`config.mk`:
```
export PLATFORM = asap7
export DESIGN_NAME = tx_lmfc_gen
export DESIGN_NICKNAME = d
export VERILOG_FILES = /design/src/rtl/jesd_tx_pkg.sv /design/src/rtl/tx_sysref_det.sv /design/src/rtl/tx_lmfc_gen.sv
export SDC_FILE = /design/constraint.sdc
export NUM_CORES = 1
export LEC_CHECK = 0
export BUFFER_PORTS_ARGS = -buffer_cell BUFx4_ASAP7_75t_R
export CAP_MARGIN = 10
export CORE_AREA = 1 1 18.3 18.5
export CORNER = WC
export CTS_CLUSTER_SIZE = 12
export DETAILED_ROUTE_END_ITERATION = 12
export DIE_AREA = 0 0 19.3 19.5
export GPL_ROUTABILITY_DRIVEN = 0
export PLACE_DENSITY_LB_ADDON = 0.3
export RECOVER_POWER = 25
export SYNTH_ARGS = -nofsm -noshare
export SYNTH_HDL_FRONTEND = slang
export SYNTH_SLANG_ARGS = --single-unit
```
`constraint.sdc`:
```
# times in ps, capacitances in fF
create_clock -name CLK -period 5040 [get_ports CLK]
set_input_delay 756 -clock CLK [delete_from_list [all_inputs] [get_ports CLK]]
set_output_delay 756 -clock CLK [all_outputs]
set_load 0.5 [all_outputs]
```
`src/rtl/jesd_tx_pkg.sv`:
```
// Shared types and constants for the JESD204 TX LMFC / frame-boundary logic.
package jesd_tx_pkg;

    // SYSREF handling modes; the reserved encoding 3 decodes to FREERUN.
    typedef enum logic [1:0] {
        ONESHOT    = 2'd0,
        CONTINUOUS = 2'd1,
        FREERUN    = 2'd2
    } sysref_mode_e;

    localparam int unsigned MPOS_W = 10;
    // Reset configuration: 4 octets per frame, 8 frames per multiframe.
    localparam logic [3:0] DEF_F = 4'd3;
    localparam logic [4:0] DEF_K = 5'd7;

    // Multiframe length in octets, (F+1)*(K+1); at most 512 so fits MPOS_W.
    function automatic logic [MPOS_W-1:0] fk_calc(input logic [3:0] f, input logic [4:0] k);
        logic [MPOS_W-1:0] a;
        logic [MPOS_W-1:0] b;
        a = MPOS_W'(f) + MPOS_W'(1);
        b = MPOS_W'(k) + MPOS_W'(1);
        return a * b;
    endfunction

    function automatic sysref_mode_e mode_decode(input logic [1:0] m);
        case (m)
            2'd0:    return ONESHOT;
            2'd1:    return CONTINUOUS;
            default: return FREERUN;
        endcase
    endfunction

endpackage

```
`src/rtl/tx_sysref_det.sv`:
```
// SYSREF rising-edge detector followed by a programmable delay line.
// The event fires SYSREF_DLY enabled cycles after the edge (0 = same cycle).
// DLY_W must be at least 2 so the line holds two or more stages.
module tx_sysref_det #(
    parameter int unsigned DLY_W = 4
) (
    input  logic             CLK,
    input  logic             RST_n,
    input  logic             EN,
    input  logic             SYSREF,
    input  logic [DLY_W-1:0] SYSREF_DLY,
    output logic             EVENT
);

    localparam int unsigned DEPTH = (1 << DLY_W) - 1;

    logic             sysref_q;
    logic [DEPTH-1:0] dly_q;
    logic             edge_s;
    logic             tap;

    assign edge_s = EN & SYSREF & ~sysref_q;

    // Previous SYSREF level and delay line; both freeze while EN is low.
    always_ff @(posedge CLK or negedge RST_n) begin
        if (!RST_n) begin
            sysref_q <= 1'b0;
            dly_q    <= '0;
        end else if (EN) begin
            sysref_q <= SYSREF;
            dly_q    <= {dly_q[DEPTH-2:0], edge_s};
        end
    end

    // Select the tap; stage j holds the edge from j+1 enabled cycles ago.
    always_comb begin
        tap = edge_s;
        if (SYSREF_DLY != '0) begin
            tap = dly_q[SYSREF_DLY - DLY_W'(1)];
        end
    end

    assign EVENT = tap & EN;

endmodule

```
`src/rtl/tx_lmfc_gen.sv`:
```
// LMFC and frame-boundary generator for the JESD204 TX datapath.
// Produces per-octet frame/multiframe start/end markers for BYTES octets per
// clock, with SYSREF alignment, phase monitoring and configuration checking.
module tx_lmfc_gen
    import jesd_tx_pkg::*;
#(
    parameter int unsigned BYTES = 4,
    parameter int unsigned DLY_W = 4
) (
    input  logic              CLK,
    input  logic              RST_n,
    input  logic              EN,
    input  logic              SYSREF,
    input  logic              LOAD_SETUP,
    input  logic [7:0]        F,
    input  logic [4:0]        K,
    input  logic [1:0]        SYSREF_MODE,
    input  logic [DLY_W-1:0]  SYSREF_DLY,
    input  logic              REARM,
    output logic [BYTES-1:0]  MS,
    output logic [BYTES-1:0]  ME,
    output logic [BYTES-1:0]  FS,
    output logic [BYTES-1:0]  FE,
    output logic [9:0]        LMFC_CNT,
    output logic              SYNCED,
    output logic              PHASE_ERR,
    output logic              CFG_ERR
);

    localparam int unsigned        SHIFT   = $clog2(BYTES);
    localparam logic [MPOS_W-1:0]  STEP    = MPOS_W'(BYTES);
    localparam logic [5:0]         STEP6   = 6'(BYTES);
    localparam logic [MPOS_W-1:0]  FK_MASK = MPOS_W'(BYTES - 1);

    // Small modulo by repeated conditional subtraction. Operands never exceed
    // (F+1)+BYTES-1, so BYTES+1 steps always suffice even for F+1 = 1.
    function automatic logic [5:0] mod_small(input logic [5:0] v, input logic [5:0] m);
        logic [5:0] r;
        r = v;
        for (int unsigned s = 0; s <= BYTES; s++) begin
            if (r >= m) begin
                r = r - m;
            end
        end
        return r;
    endfunction

    // Active configuration
    logic [3:0]        cfg_f_q, cfg_f_d;
    logic [MPOS_W-1:0] cfg_fk_q, cfg_fk_d;
    sysref_mode_e      cfg_mode_q, cfg_mode_d;
    logic              cfg_err_q, cfg_err_d;

    // Staged configuration awaiting its legality check
    logic              load_q;
    logic              chk_q;
    logic [7:0]        stg_f_q;
    logic [MPOS_W-1:0] stg_fk_q;
    sysref_mode_e      stg_mode_q;
    logic              load_rise;
    logic              stg_legal;

    // Position counters and alignment status
    logic [MPOS_W-1:0] mpos_q, mpos_d;
    logic [3:0]        fpos_q, fpos_d;
    logic              synced_q, synced_d;
    logic              phase_err_q, phase_err_d;

    logic [MPOS_W-1:0] mpos_last;
    logic [MPOS_W-1:0] mpos_adv;
    logic [3:0]        fpos_adv;
    logic [5:0]        fmod;
    logic              aligned;
    logic              sys_event;
    logic              synced_eff;
    logic              realign;
    logic [5:0]        idx;

    tx_sysref_det #(
        .DLY_W (DLY_W)
    ) u_sysref_det (
        .CLK        (CLK),
        .RST_n      (RST_n),
        .EN         (EN),
        .SYSREF     (SYSREF),
        .SYSREF_DLY (SYSREF_DLY),
        .EVENT      (sys_event)
    );

    assign load_rise = LOAD_SETUP & ~load_q;
    // F above 15 is out of range; FK must hold a whole number of words.
    assign stg_legal = (stg_f_q[7:4] == 4'd0) && ((stg_fk_q & FK_MASK) == '0);

    assign fmod      = 6'(cfg_f_q) + 6'd1;
    assign mpos_last = cfg_fk_q - STEP;
    assign aligned   = (mpos_q == mpos_last);
    assign mpos_adv  = aligned ? '0 : mpos_q + STEP;
    assign fpos_adv  = 4'(mod_small(6'(fpos_q) + STEP6, fmod));

    // Capture F/K/mode on a LOAD_SETUP rising edge, independent of EN.
    always_ff @(posedge CLK or negedge RST_n) begin
        if (!RST_n) begin
            load_q     <= 1'b0;
            chk_q      <= 1'b0;
            stg_f_q    <= '0;
            stg_fk_q   <= '0;
            stg_mode_q <= ONESHOT;
        end else begin
            load_q <= LOAD_SETUP;
            chk_q  <= load_rise;
            if (load_rise) begin
                stg_f_q    <= F;
                stg_fk_q   <= fk_calc(F[3:0], K);
                stg_mode_q <= mode_decode(SYSREF_MODE);
            end
        end
    end

    // Next state: a legal config apply overrides counting and SYSREF handling.
    always_comb begin
        cfg_f_d     = cfg_f_q;
        cfg_fk_d    = cfg_fk_q;
        cfg_mode_d  = cfg_mode_q;
        cfg_err_d   = cfg_err_q;
        mpos_d      = mpos_q;
        fpos_d      = fpos_q;
        synced_d    = synced_q;
        phase_err_d = phase_err_q;
        synced_eff  = 1'b0;
        realign     = 1'b0;

        if (chk_q && stg_legal) begin
            cfg_f_d     = stg_f_q[3:0];
            cfg_fk_d    = stg_fk_q;
            cfg_mode_d  = stg_mode_q;
            cfg_err_d   = 1'b0;
            mpos_d      = '0;
            fpos_d      = '0;
            synced_d    = 1'b0;
            phase_err_d = 1'b0;
        end else begin
            if (chk_q) begin
                cfg_err_d = 1'b1;
            end
            if (EN) begin
                // REARM takes effect before any event in the same cycle.
                synced_eff = synced_q & ~REARM;
                synced_d   = synced_eff;
                if (REARM) begin
                    phase_err_d = 1'b0;
                end
                case (cfg_mode_q)
                    ONESHOT: begin
                        if (sys_event) begin
                            if (!synced_eff) begin
                                realign  = 1'b1;
                                synced_d = 1'b1;
                            end else if (!aligned) begin
                                phase_err_d = 1'b1;
                            end
                        end
                    end
                    CONTINUOUS: begin
                        if (sys_event) begin
                            realign  = 1'b1;
                            synced_d = 1'b1;
                            if (synced_eff && !aligned) begin
                                phase_err_d = 1'b1;
                            end
                        end
                    end
                    default: begin
                        synced_d = 1'b0;
                    end
                endcase
                mpos_d = realign ? '0 : mpos_adv;
                fpos_d = realign ? '0 : fpos_adv;
            end
        end
    end

    // Configuration, counters and status registers.
    always_ff @(posedge CLK or negedge RST_n) begin
        if (!RST_n) begin
            cfg_f_q     <= DEF_F;
            cfg_fk_q    <= fk_calc(DEF_F, DEF_K);
            cfg_mode_q  <= ONESHOT;
            cfg_err_q   <= 1'b0;
            mpos_q      <= '0;
            fpos_q      <= '0;
            synced_q    <= 1'b0;
            phase_err_q <= 1'b0;
        end else begin
            cfg_f_q     <= cfg_f_d;
            cfg_fk_q    <= cfg_fk_d;
            cfg_mode_q  <= cfg_mode_d;
            cfg_err_q   <= cfg_err_d;
            mpos_q      <= mpos_d;
            fpos_q      <= fpos_d;
            synced_q    <= synced_d;
            phase_err_q <= phase_err_d;
        end
    end

    // Per-octet markers decoded from the lane-0 frame and multiframe offsets.
    always_comb begin
        MS  = '0;
        ME  = '0;
        FS  = '0;
        FE  = '0;
        idx = '0;
        for (int unsigned i = 0; i < BYTES; i++) begin
            idx   = mod_small(6'(fpos_q) + 6'(i), fmod);
            FS[i] = (idx == 6'd0);
            FE[i] = (idx == 6'(cfg_f_q));
        end
        MS[0]       = (mpos_q == '0);
        ME[BYTES-1] = aligned;
    end

    assign LMFC_CNT  = 10'(mpos_q >> SHIFT);
    assign SYNCED    = synced_q;
    assign PHASE_ERR = phase_err_q;
    assign CFG_ERR   = cfg_err_q;

endmodule

```
==> results by group, run 1 <==
Synthesis
  • Asr flop ratio synth: 1.00
  • Cell taking the most area after synthesis: DFFASRHQNx1
  • Largest cells by area after synthesis: DFFASRHQNx1 (16%), XNOR2x2 (8.9%), NAND2x1 (6.4%)
  • Synth Register Bits: 69
  • Synthesis warning total: 1
  • Synthesized cell area: 168 um2
  • Sequential fraction of the synthesis area: 0.156
  • Avg Cell Area, Syn: 0.120 um2
  • Unique cell type count in the Yosys netlist: 55
  • Ys flop type: DFFASRHQNx1
  • Share of the synthesized area in the top cell type: 0.156
  • Synth Instances: 1401

Clock tree
  • CTS buffer count: 9
  • Cts hold-fix bufs: 0
  • Clk slew on worst S/H paths: 34 ps
  • H-tree Lvls: 3
  • Post-CTS Setup Inserts: 0
  • # resized after CTS: 0
  • Num Clock Sinks: 69
  • Worst skew pair latency: 92 ps
  • Buffers from clock root to sink, at most: 2
  • Clk root buf: BUFx4
  • CTS tree: built

Placement
  • Placed insts: 1572
  • Dpl hpwl: 2.72 mm
  • Input/output buffers: 45
  • Post-Place Setup Slack: 1938 ps

Critical path
  • Crit start category: register
  • Max incr delay on CP: 117 ps
  • Critical path class: reg -> out
  • Crit-path leading delay family: simple AND/OR/NAND/NOR gates
  • CP arrival: 2478 ps
  • Crit-path max FO: 47
  • R2r startpoint: cfg_f_q[0]$_DFFE_PN1P_
  • WP buf/inv: 7
  • Slowest stage cell, crit path: OR3x2
  • FF-to-FF End: fpos_q[1]$_DFFE_PN0P_
  • Required time worst endpoint: 4284 ps
  • CP endpoint kind: output pin
  • Worst R2R Setup Slack: 2692 ps
  • Cells on worst reg2reg path: 39

Hold path
  • Hold crit path type: reg -> reg
  • Hold depth: 1
  • Hold Crit Endpoint: stg_fk_q[4]$_DFFE_PN0P_
  • Critical hold path startpoint: stg_fk_q[4]$_DFFE_PN0P_

Routing
  • WL M3: 1.92 mm
  • Drt first pass iters: 4
  • DRC: 0
  • Via density: 8.26
  • Wire length on M2: 1.26 mm
  • M4 wire length: 348 um
  • Antenna Nets Post-Route: 0
  • DRT iter0 DRCs: 343
  • Vias: 13.1k
  • Final wirelength: 3.57 mm
  • Wire per inst: 2.25 um

Flow run
  • Max-cap violations: 0

STA
  • Final Slew Violations: 19
  • Finish-stage setup viols: 0
  • Post-route minimum period: 3234 ps
  • Fin worst setup slack: 1806 ps
  • Max Fclk: 0.309 GHz
  • RSZ-0062 raised after global routing: no
  • Slew HR: -0.00576
  • Setup TNS: 0 ps
  • Final Hold Fails: 0
  • Worst slew pin tran: 322 ps
  • Post-route clock period utilization: 0.642
  • Clock skew: 6.81 ps

Global route
  • Global-route wire length before repair: 5.72 mm
  • Vias in the first global route: 11.6k
  • Largest net degree at the start of global routing: 48
  • Grt total ovfl: 0
  • Total Routing Usage GR: 0.115

Die
  • Rows: 64
  • Die width: 19.3 um
  • Chip Height: 19.5 um
  • Core area: 298 um2
  • Die area: 376 um2
  • Initial Util: 0.564
  • Ports: 54

Outcome
  • Failing checks: max-slew violations
  • Outcome: finished with violations

Final layout
  • Most frequent cells in the layout: INVx1 (127), NAND2x1 (123), AO21x1 (108)
  • Area delta synth->final: 4.09%
  • Ant diodes: 0
  • Final Util: 0.587
  • Non-filler instance count after layout: 1588
  • Nets@finish: 1528
  • Ratio of cells with drive above 1 in the final layout: 0.329
  • Most common cell after layout, fill and taps aside: INVx1
==> per-layer routing <==
metal / share of wire / GRT usage
M2: 0.35 / 0.266
M3: 0.54 / 0.254
M4: 0.097 / 0.0184
M5: 0.014 / 0.0142
M6: 0 / 0
M7: 0 / 0
==> area by class of cell <==
class                      instances  area [um2]
sequential                        69        26.2
clock inverter                     5       0.408
multi-input combinational       1104         128
timing repair buffer              61        5.79
inverter                         133        5.98
clock buffer                      11        1.20
tie                               77        3.37
tap                              128        3.73
fill                            1616         123
==> cells in the mapped netlist, types with 3 or more instances <==
cell type / number
NOR2x1: 65
OR2x2: 29
XNOR2x1: 7
OAI21x1: 45
AND5x1: 4
OR3x1: 54
AO21x1: 108
DFFASRHQNx1: 69
AND3x1: 62
AOI21x1: 42
OA21x2: 84
AND2x2: 67
XNOR2x2: 93
AND4x1: 20
NOR3x1: 7
OA211x2: 50
BUFx3: 15
OA31x2: 3
AND4x2: 3
AOI22x1: 6
AO22x1: 9
OR5x1: 7
BUFx2: 70
AO211x2: 8
BUFx6f: 7
OR4x1: 23
FAx1: 48
AOI221x1: 9
AO31x2: 10
AO221x1: 25
OAI22x1: 6
NAND2x1: 123
MAJx2: 12
NAND3x1: 11
AOI211x1: 9
OA22x2: 5
INVx1: 128
XOR2x2: 20
AO32x1: 16
==> logic make-up (layout without fill, tap and decap cells) <==
kind of cell / after synthesis / in the layout / share of synthesized area
buf+inv: 226 / 210 / 0.0805
compound gates: 442 / 442 / 0.312
simple gates: 482 / 482 / 0.268
flops: 69 / 69 / 0.156
xor+xnor: 120 / 120 / 0.115
other cells: 2 / 77 / 0.000521
fa+ha+maj: 60 / 60 / 0.0678
==> worst reg2reg max path, delay by kind of cell, from the launching register on <==
kind                       cells  stage delay, ps
and+or+nand+nor               11             490
adders and majority gates      6             443
buffers and inverters          4             258
DFF                            1              89
AOI/OAI and AO/OA             15             787
xor gates and xnor gates       3             250
==> sequential cells by signal, summed over array words and instances, names as in the netlist <==
name / count
u_sysref_det.dly_q: 15
cfg_fk_q: 10
stg_fk_q: 10
mpos_q: 8
stg_f_q: 8
cfg_f_q: 4
fpos_q: 4
cfg_mode_q: 2
stg_mode_q: 2
CFG_ERR: 1
PHASE_ERR: 1
SYNCED: 1
chk_q: 1
load_q: 1
u_sysref_det.sysref_q: 1
==> metrics by stage <==
step	hold WS, ps	area [um2]
2_1_floorplan	78.3	171
3_3_place_gp	81.2	173
3_5_place_dp	82.5	173
4_1_cts	82.0	175
5_1_grt	84.5	175
6_report	82.1	175
==> worst max-delay path by stage <==
stage	slack [ps]	cells past startpoint	from	to
global route	1742	43	cfg_f_q[1]$_DFFE_PN1P_	FE[0]
global placement	1974	43	cfg_f_q[1]$_DFFE_PN1P_	FE[0]
CTS	1832	43	cfg_f_q[0]$_DFFE_PN1P_	FE[0]
detailed placement	1938	43	cfg_f_q[0]$_DFFE_PN1P_	FE[0]
finish	1806	43	cfg_f_q[0]$_DFFE_PN1P_	FE[0]
floorplan	1868	42	cfg_f_q[1]$_DFFE_PN1P_	FS[0]
Power of run 1 is not shown: default switching activity piles up to over one toggle a cycle in this logic, so the estimate is an artifact.
==> run 2, diff against run 1 <==
--- a/config.mk
+++ b/config.mk
@@ -5,13 +5,14 @@
 export SDC_FILE = /design/constraint.sdc
 export NUM_CORES = 1
 export LEC_CHECK = 0
+export ABC_AREA = 1
 export BUFFER_PORTS_ARGS = -buffer_cell BUFx4_ASAP7_75t_R
 export CAP_MARGIN = 10
-export CORE_AREA = 1 1 18.3 18.5
+export CORE_AREA = 1 1 18.5 18.7
 export CORNER = WC
 export CTS_CLUSTER_SIZE = 12
 export DETAILED_ROUTE_END_ITERATION = 12
-export DIE_AREA = 0 0 19.3 19.5
+export DIE_AREA = 0 0 19.5 19.7
 export GPL_ROUTABILITY_DRIVEN = 0
 export PLACE_DENSITY_LB_ADDON = 0.3
 export RECOVER_POWER = 25
==> constraint.sdc (replaced) <==
# times in ps, capacitances in fF
create_clock -name CLK -period 2960 [get_ports CLK]
set_input_delay 444 -clock CLK [delete_from_list [all_inputs] [get_ports CLK]]
set_output_delay 444 -clock CLK [all_outputs]
set_load 0.5 [all_outputs]
==> results by group, run 2 <==
Routing
  • Vias: 12.3k
  • Via density: 7.02
  • DRC: 0
  • Wire per inst: 1.89 um
  • Final wirelength: 3.30 mm
  • DRT iter0 DRCs: 180
  • Drt first pass iters: 4
  • Antenna Nets Post-Route: 0

Flow run
  • Max-cap violations: 0

Final layout
  • Ant diodes: 0
  • Most frequent cells in the layout: INVx1 (221), NAND2x1 (213), NOR2x1 (190)
  • Area delta synth->final: 5.58%
  • Max reg flops: 15
  • Fillers: 1735
  • Regs by FF count: u_sysref_det.dly_q: 15 flops, cfg_fk_q: 10 flops, stg_fk_q: 10 flops
  • Register area: 26.2 um2
  • Most common cell after layout, fill and taps aside: INVx1
  • Ratio of cells with drive above 1 in the final layout: 0.188
  • Largest Register: u_sysref_det.dly_q
  • Nets@finish: 1685
  • Footprint of the multi-input gates: 130 um2

Clock tree
  • # resized after CTS: 0
  • Worst skew pair latency: 92 ps
  • CTS tree: built
  • H-tree Lvls: 3
  • Buffers from clock root to sink, at most: 2
  • Post-CTS Setup Inserts: 0
  • Clk root buf: BUFx4
  • Num Clock Sinks: 69
  • CTS buffer count: 9
  • Cts hold-fix bufs: 0
  • Clk slew on worst S/H paths: 36 ps

Placement
  • Post-Place Setup Slack: 267 ps
  • Input/output buffers: 45
  • Dpl hpwl: 2.68 mm

Synthesis
  • Synthesis warning total: 1
  • Synth Instances: 1524
  • Cell taking the most area after synthesis: DFFASRHQNx1
  • Top cells by count, synth: INVx1 (222), NAND2x1 (213), NOR2x1 (190)
  • Synthesized cell area: 172 um2
  • Sequential fraction of the synthesis area: 0.152
  • Synth Register Bits: 69
  • Unique cell type count in the Yosys netlist: 48
  • Avg Cell Area, Syn: 0.113 um2
  • Ys flop type: DFFASRHQNx1
  • Asr flop ratio synth: 1.00
  • Share of the synthesized area in the top cell type: 0.152
  • Most common cell in the synthesized netlist: INVx1
  • Largest cells by area after synthesis: DFFASRHQNx1 (15%), NAND2x1 (11%), AOI21x1 (9.7%)

Critical path
  • CP endpoint kind: output pin
  • Critical path class: reg -> out
  • Crit start category: register
  • Crit-path leading delay family: simple AND/OR/NAND/NOR gates
  • WP buf/inv: 7
  • Max incr delay on CP: 170 ps
  • Required time worst endpoint: 2516 ps
  • CP arrival: 2368 ps
  • Slowest stage cell, crit path: DFFASRHQNx1
  • Crit-path max FO: 18

Global route
  • Vias in the first global route: 11.8k
  • Largest net degree at the start of global routing: 44
  • Global-route wire length before repair: 5.47 mm
  • Total Routing Usage GR: 0.107
  • Grt total ovfl: 0

STA
  • Max Fclk: 0.356 GHz
  • Worst slew pin tran: 303 ps
  • Final Hold Fails: 0
  • RSZ-0062 raised after global routing: no
  • Fin worst setup slack: 148 ps
  • Setup TNS: 0 ps
  • Finish-stage setup viols: 0
  • Post-route clock period utilization: 0.950
  • Slew HR: 0.0523
  • Post-route minimum period: 2812 ps
  • Clock skew: 6.55 ps
  • Final Slew Violations: 0
  • Final hold slack: 81.2 ps

Die
  • Ports: 54
  • Rows: 65
  • Die area: 384 um2
  • Die width: 19.5 um
  • Chip Height: 19.7 um
  • Core area: 306 um2
  • Initial Util: 0.561

Outcome
  • Outcome: completed

Hold path
  • Hold crit path type: reg -> reg
-- run 2: worst paths after layout --
check	start	endpoint	slack, ps	depth (start not counted)
max in group asynchronous	RST_n	cfg_fk_q[5]$_DFFE_PN1P_	2296	2
worst min register to register	stg_fk_q[1]$_DFFE_PN0P_	stg_fk_q[1]$_DFFE_PN0P_	81	1
worst max register to register	cfg_f_q[0]$_DFFE_PN1P_	fpos_q[1]$_DFFE_PN0P_	788	42
min in group asynchronous	RST_n	stg_fk_q[8]$_DFFE_PN0P_	408	1
worst max-delay path	cfg_f_q[1]$_DFFE_PN1P_	FE[3]	148	38
worst min-delay path	stg_fk_q[1]$_DFFE_PN0P_	stg_fk_q[1]$_DFFE_PN0P_	81	1
-- run 2: worst register-to-register path: cells and delay by family, from the launching register on --
kind                     cells  stage delay, ps
AO/OA/AOI/OAI               20             725
XOR/XNOR                     1              97
adder cells (fa/ha/maj)      6             352
buffers and inverters        5             357
flip-flops                   1             167
AND/OR/NAND/NOR             10             446
-- run 2: stage by stage --
stage          utilization  std cells  instance area (um2)
2_1_floorplan            -       1599                  175
3_3_place_gp         0.587       1731                  180
5_1_grt              0.592       1747                  181
3_5_place_dp         0.587       1731                  180
6_report             0.592       1747                  181
4_1_cts              0.592       1747                  181
-- run 2: cell type report --
type                       count  area share
multi-input combinational   1159       0.716
sequential                    69       0.144
inverter                     238      0.0601
timing repair buffer          58      0.0306
tap                          130      0.0209
tie                           77      0.0186
clock buffer                  14     0.00909
clock inverter                 2    0.000885
-- run 2: metal layers --
layer	vias up	routed length (um)	GRT usage	part of all wire
M7	-	0	0	0
M6	0	3	0	0.00091
M5	3	52	0.0160	0.016
M4	56	249	0.0144	0.076
M3	535	1840	0.250	0.56
M2	6817	1150	0.229	0.35
M1	4858	-	-	-
-- run 2: logic make-up after synthesis --
kind of cell / synth area share
AO/OA/AOI/OAI: 0.280
other: 0.000509
XOR/XNOR: 0.0729
buffers and inverters: 0.0918
adder cells (fa/ha/maj): 0.0593
flip-flops: 0.152
AND/OR/NAND/NOR: 0.343
Power of run 2 is left out for the same reason.
==> run 3, diff against run 2 <==
--- a/config.mk
+++ b/config.mk
@@ -14,7 +14,7 @@
 export DETAILED_ROUTE_END_ITERATION = 12
 export DIE_AREA = 0 0 19.5 19.7
 export GPL_ROUTABILITY_DRIVEN = 0
-export PLACE_DENSITY_LB_ADDON = 0.3
+export PLACE_DENSITY = 0.81
 export RECOVER_POWER = 25
 export SYNTH_ARGS = -nofsm -noshare
 export SYNTH_HDL_FRONTEND = slang
==> constraint.sdc (replaced) <==
# times in ps, capacitances in fF
create_clock -name CLK -period 2410 [get_ports CLK]
set_input_delay 361.5 -clock CLK [delete_from_list [all_inputs] [get_ports CLK]]
set_output_delay 361.5 -clock CLK [all_outputs]
set_load 0.5 [all_outputs]
==> results by group, run 3 (synthesized netlist as in run 2, its figures left out) <==
STA
  • Fin worst setup slack: 80.6 ps
  • Max Fclk: 0.429 GHz
  • Slew HR: 0.124
  • Finish-stage setup viols: 0
  • Final Hold Fails: 0
  • Post-route minimum period: 2329 ps
  • Final Slew Violations: 0
  • Clock skew: 7.48 ps
  • Post-route clock period utilization: 0.967
  • Worst slew pin tran: 280 ps

Final layout
  • Most common cell after layout, fill and taps aside: INVx1
  • Design Area, Final: 186 um2
  • Ant diodes: 0
  • Largest Register: u_sysref_det.dly_q
  • Fillers: 1615
  • Regs by FF count: u_sysref_det.dly_q: 15 flops, cfg_fk_q: 10 flops, stg_fk_q: 10 flops
  • Most frequent cells in the layout: INVx1 (221), NAND2x1 (213), NOR2x1 (189)
  • Ratio of cells with drive above 1 in the final layout: 0.212
  • Max reg flops: 15
  • Area delta synth->final: 8.14%
  • Nets@finish: 1732

Routing
  • Final wirelength: 3.41 mm
  • WL M3: 1.88 mm
  • Vias: 12.8k
  • Wire per inst: 1.90 um
  • Wire length on M2: 1.15 mm
  • DRT iter0 DRCs: 236
  • DRC: 0
  • Drt first pass iters: 4
  • Antenna Nets Post-Route: 0
  • Via density: 7.16
  • M4 wire length: 308 um

Placement
  • Post-Place Setup Slack: 49.5 ps
  • Input/output buffers: 45
  • Cell area after placement: 181 um2
  • Dpl hpwl: 2.79 mm

Critical path
  • Required time worst endpoint: 2049 ps
  • CP arrival: 1968 ps
  • Crit. Startpoint: cfg_f_q[2]$_DFFE_PN0P_
  • Max incr delay on CP: 119 ps
  • Crit start category: register
  • Worst R2R Setup Slack: 456 ps
  • Slowest stage cell, crit path: DFFASRHQNx1
  • R2r startpoint: cfg_f_q[0]$_DFFE_PN1P_
  • FF-to-FF End: fpos_q[1]$_DFFE_PN0P_
  • Critical path class: reg -> out
  • Cells on worst reg2reg path: 43
  • CP endpoint kind: output pin
  • Crit path top cell by count: NAND2x1
  • Crit-path max FO: 11

Hold path
  • Hold crit path type: reg -> reg
  • Critical hold path startpoint: stg_fk_q[0]$_DFFE_PN0P_
  • Hold Crit Endpoint: stg_fk_q[0]$_DFFE_PN0P_
  • Hold depth: 1

Die
  • Rows: 65
  • Die width: 19.5 um
  • Die area: 384 um2
  • Chip Height: 19.7 um
  • Core area: 306 um2
  • Initial Util: 0.561
  • Ports: 54

Clock tree
  • CTS buffer count: 9
  • Buffers from clock root to sink, at most: 2
  • Worst skew pair latency: 94 ps
  • Clk slew on worst S/H paths: 36 ps
  • CTS tree: built
  • Num Clock Sinks: 69
  • Clk root buf: BUFx4
  • H-tree Lvls: 3

Global route
  • Grt total ovfl: 0
  • Most Crowded Layer GR: M3
  • M4 Track Usage GR: 0.0142
  • Largest net degree at the start of global routing: 40
  • M2 Use GR: 0.245
  • Total Routing Usage GR: 0.110
  • Vias in the first global route: 12.1k
  • M3 GRT Util: 0.251
  • Global-route wire length before repair: 5.67 mm

Outcome
  • Outcome: completed

Flow run
  • Max-cap violations: 0
==> run 3: cell types whose count changed in the layout (fill, tap and decap cells not counted), sizes merged <==
cell and change:
BUF +48, INV -1
==> run 3: timing repair <==
action,CTS,global route
gates resized for setup,0,3
endpoints found under the setup margin,8,8
pin swaps,1,11
hold buffers,0,0
setup buffers,14,19
==> run 3: worst max path at each step <==
stage	endpoint	slack [ps]
after floorplan	FE[0]	49
after global placement	FE[1]	69
after detailed placement	FE[1]	49
after CTS	FE[0]	17
after global routing	FE[0]	-2
final	FE[0]	81
==> run 3: layer usage <==
layer | share of wire | up-vias
M6 | 0 | 0
M5 | 0.019 | 0
M2 | 0.34 | 7157
M3 | 0.55 | 677
M1 | - | 4952
M7 | 0 | -
M4 | 0.090 | 63
==> run 3: cell type report <==
class	instances	area [um2]	share of cell area
clock buffers	15	1.95	0.0105
clock inverters	1	0.0875	0.000471
inverters	238	10.9	0.0587
multi-input cells	1159	130	0.699
flip-flops and latches	69	26.2	0.141
well taps	130	3.79	0.0204
tie cells	77	3.37	0.0181
repair buffers	105	9.67	0.0520
==> run 3: metrics by stage <==
| step | hold slack [ps] | setup TNS [ps] | utilization | instances |
|---|---|---|---|---|
| 2_1_floorplan | 78.4 | 0 | - | 1599 |
| 3_3_place_gp | 81.9 | 0 | 0.590 | 1745 |
| 3_5_place_dp | 83.9 | 0 | 0.590 | 1745 |
| 4_1_cts | 83.6 | 0 | 0.601 | 1775 |
| 5_1_grt | 87.7 | -2.40 | 0.607 | 1794 |
| 6_report | 82.5 | 0 | 0.607 | 1794 |
==> run 3: worst max-delay path, delay by kind of cell (launching register included) <==
kind / cells / cell delay (ps)
AO/OA/AOI/OAI: 12 / 427
XOR/XNOR: 1 / 96
adder cells (fa/ha/maj): 4 / 211
buffers and inverters: 10 / 357
flip-flops: 1 / 119
AND/OR/NAND/NOR: 18 / 649
Power of run 3 is left out for the same reason.
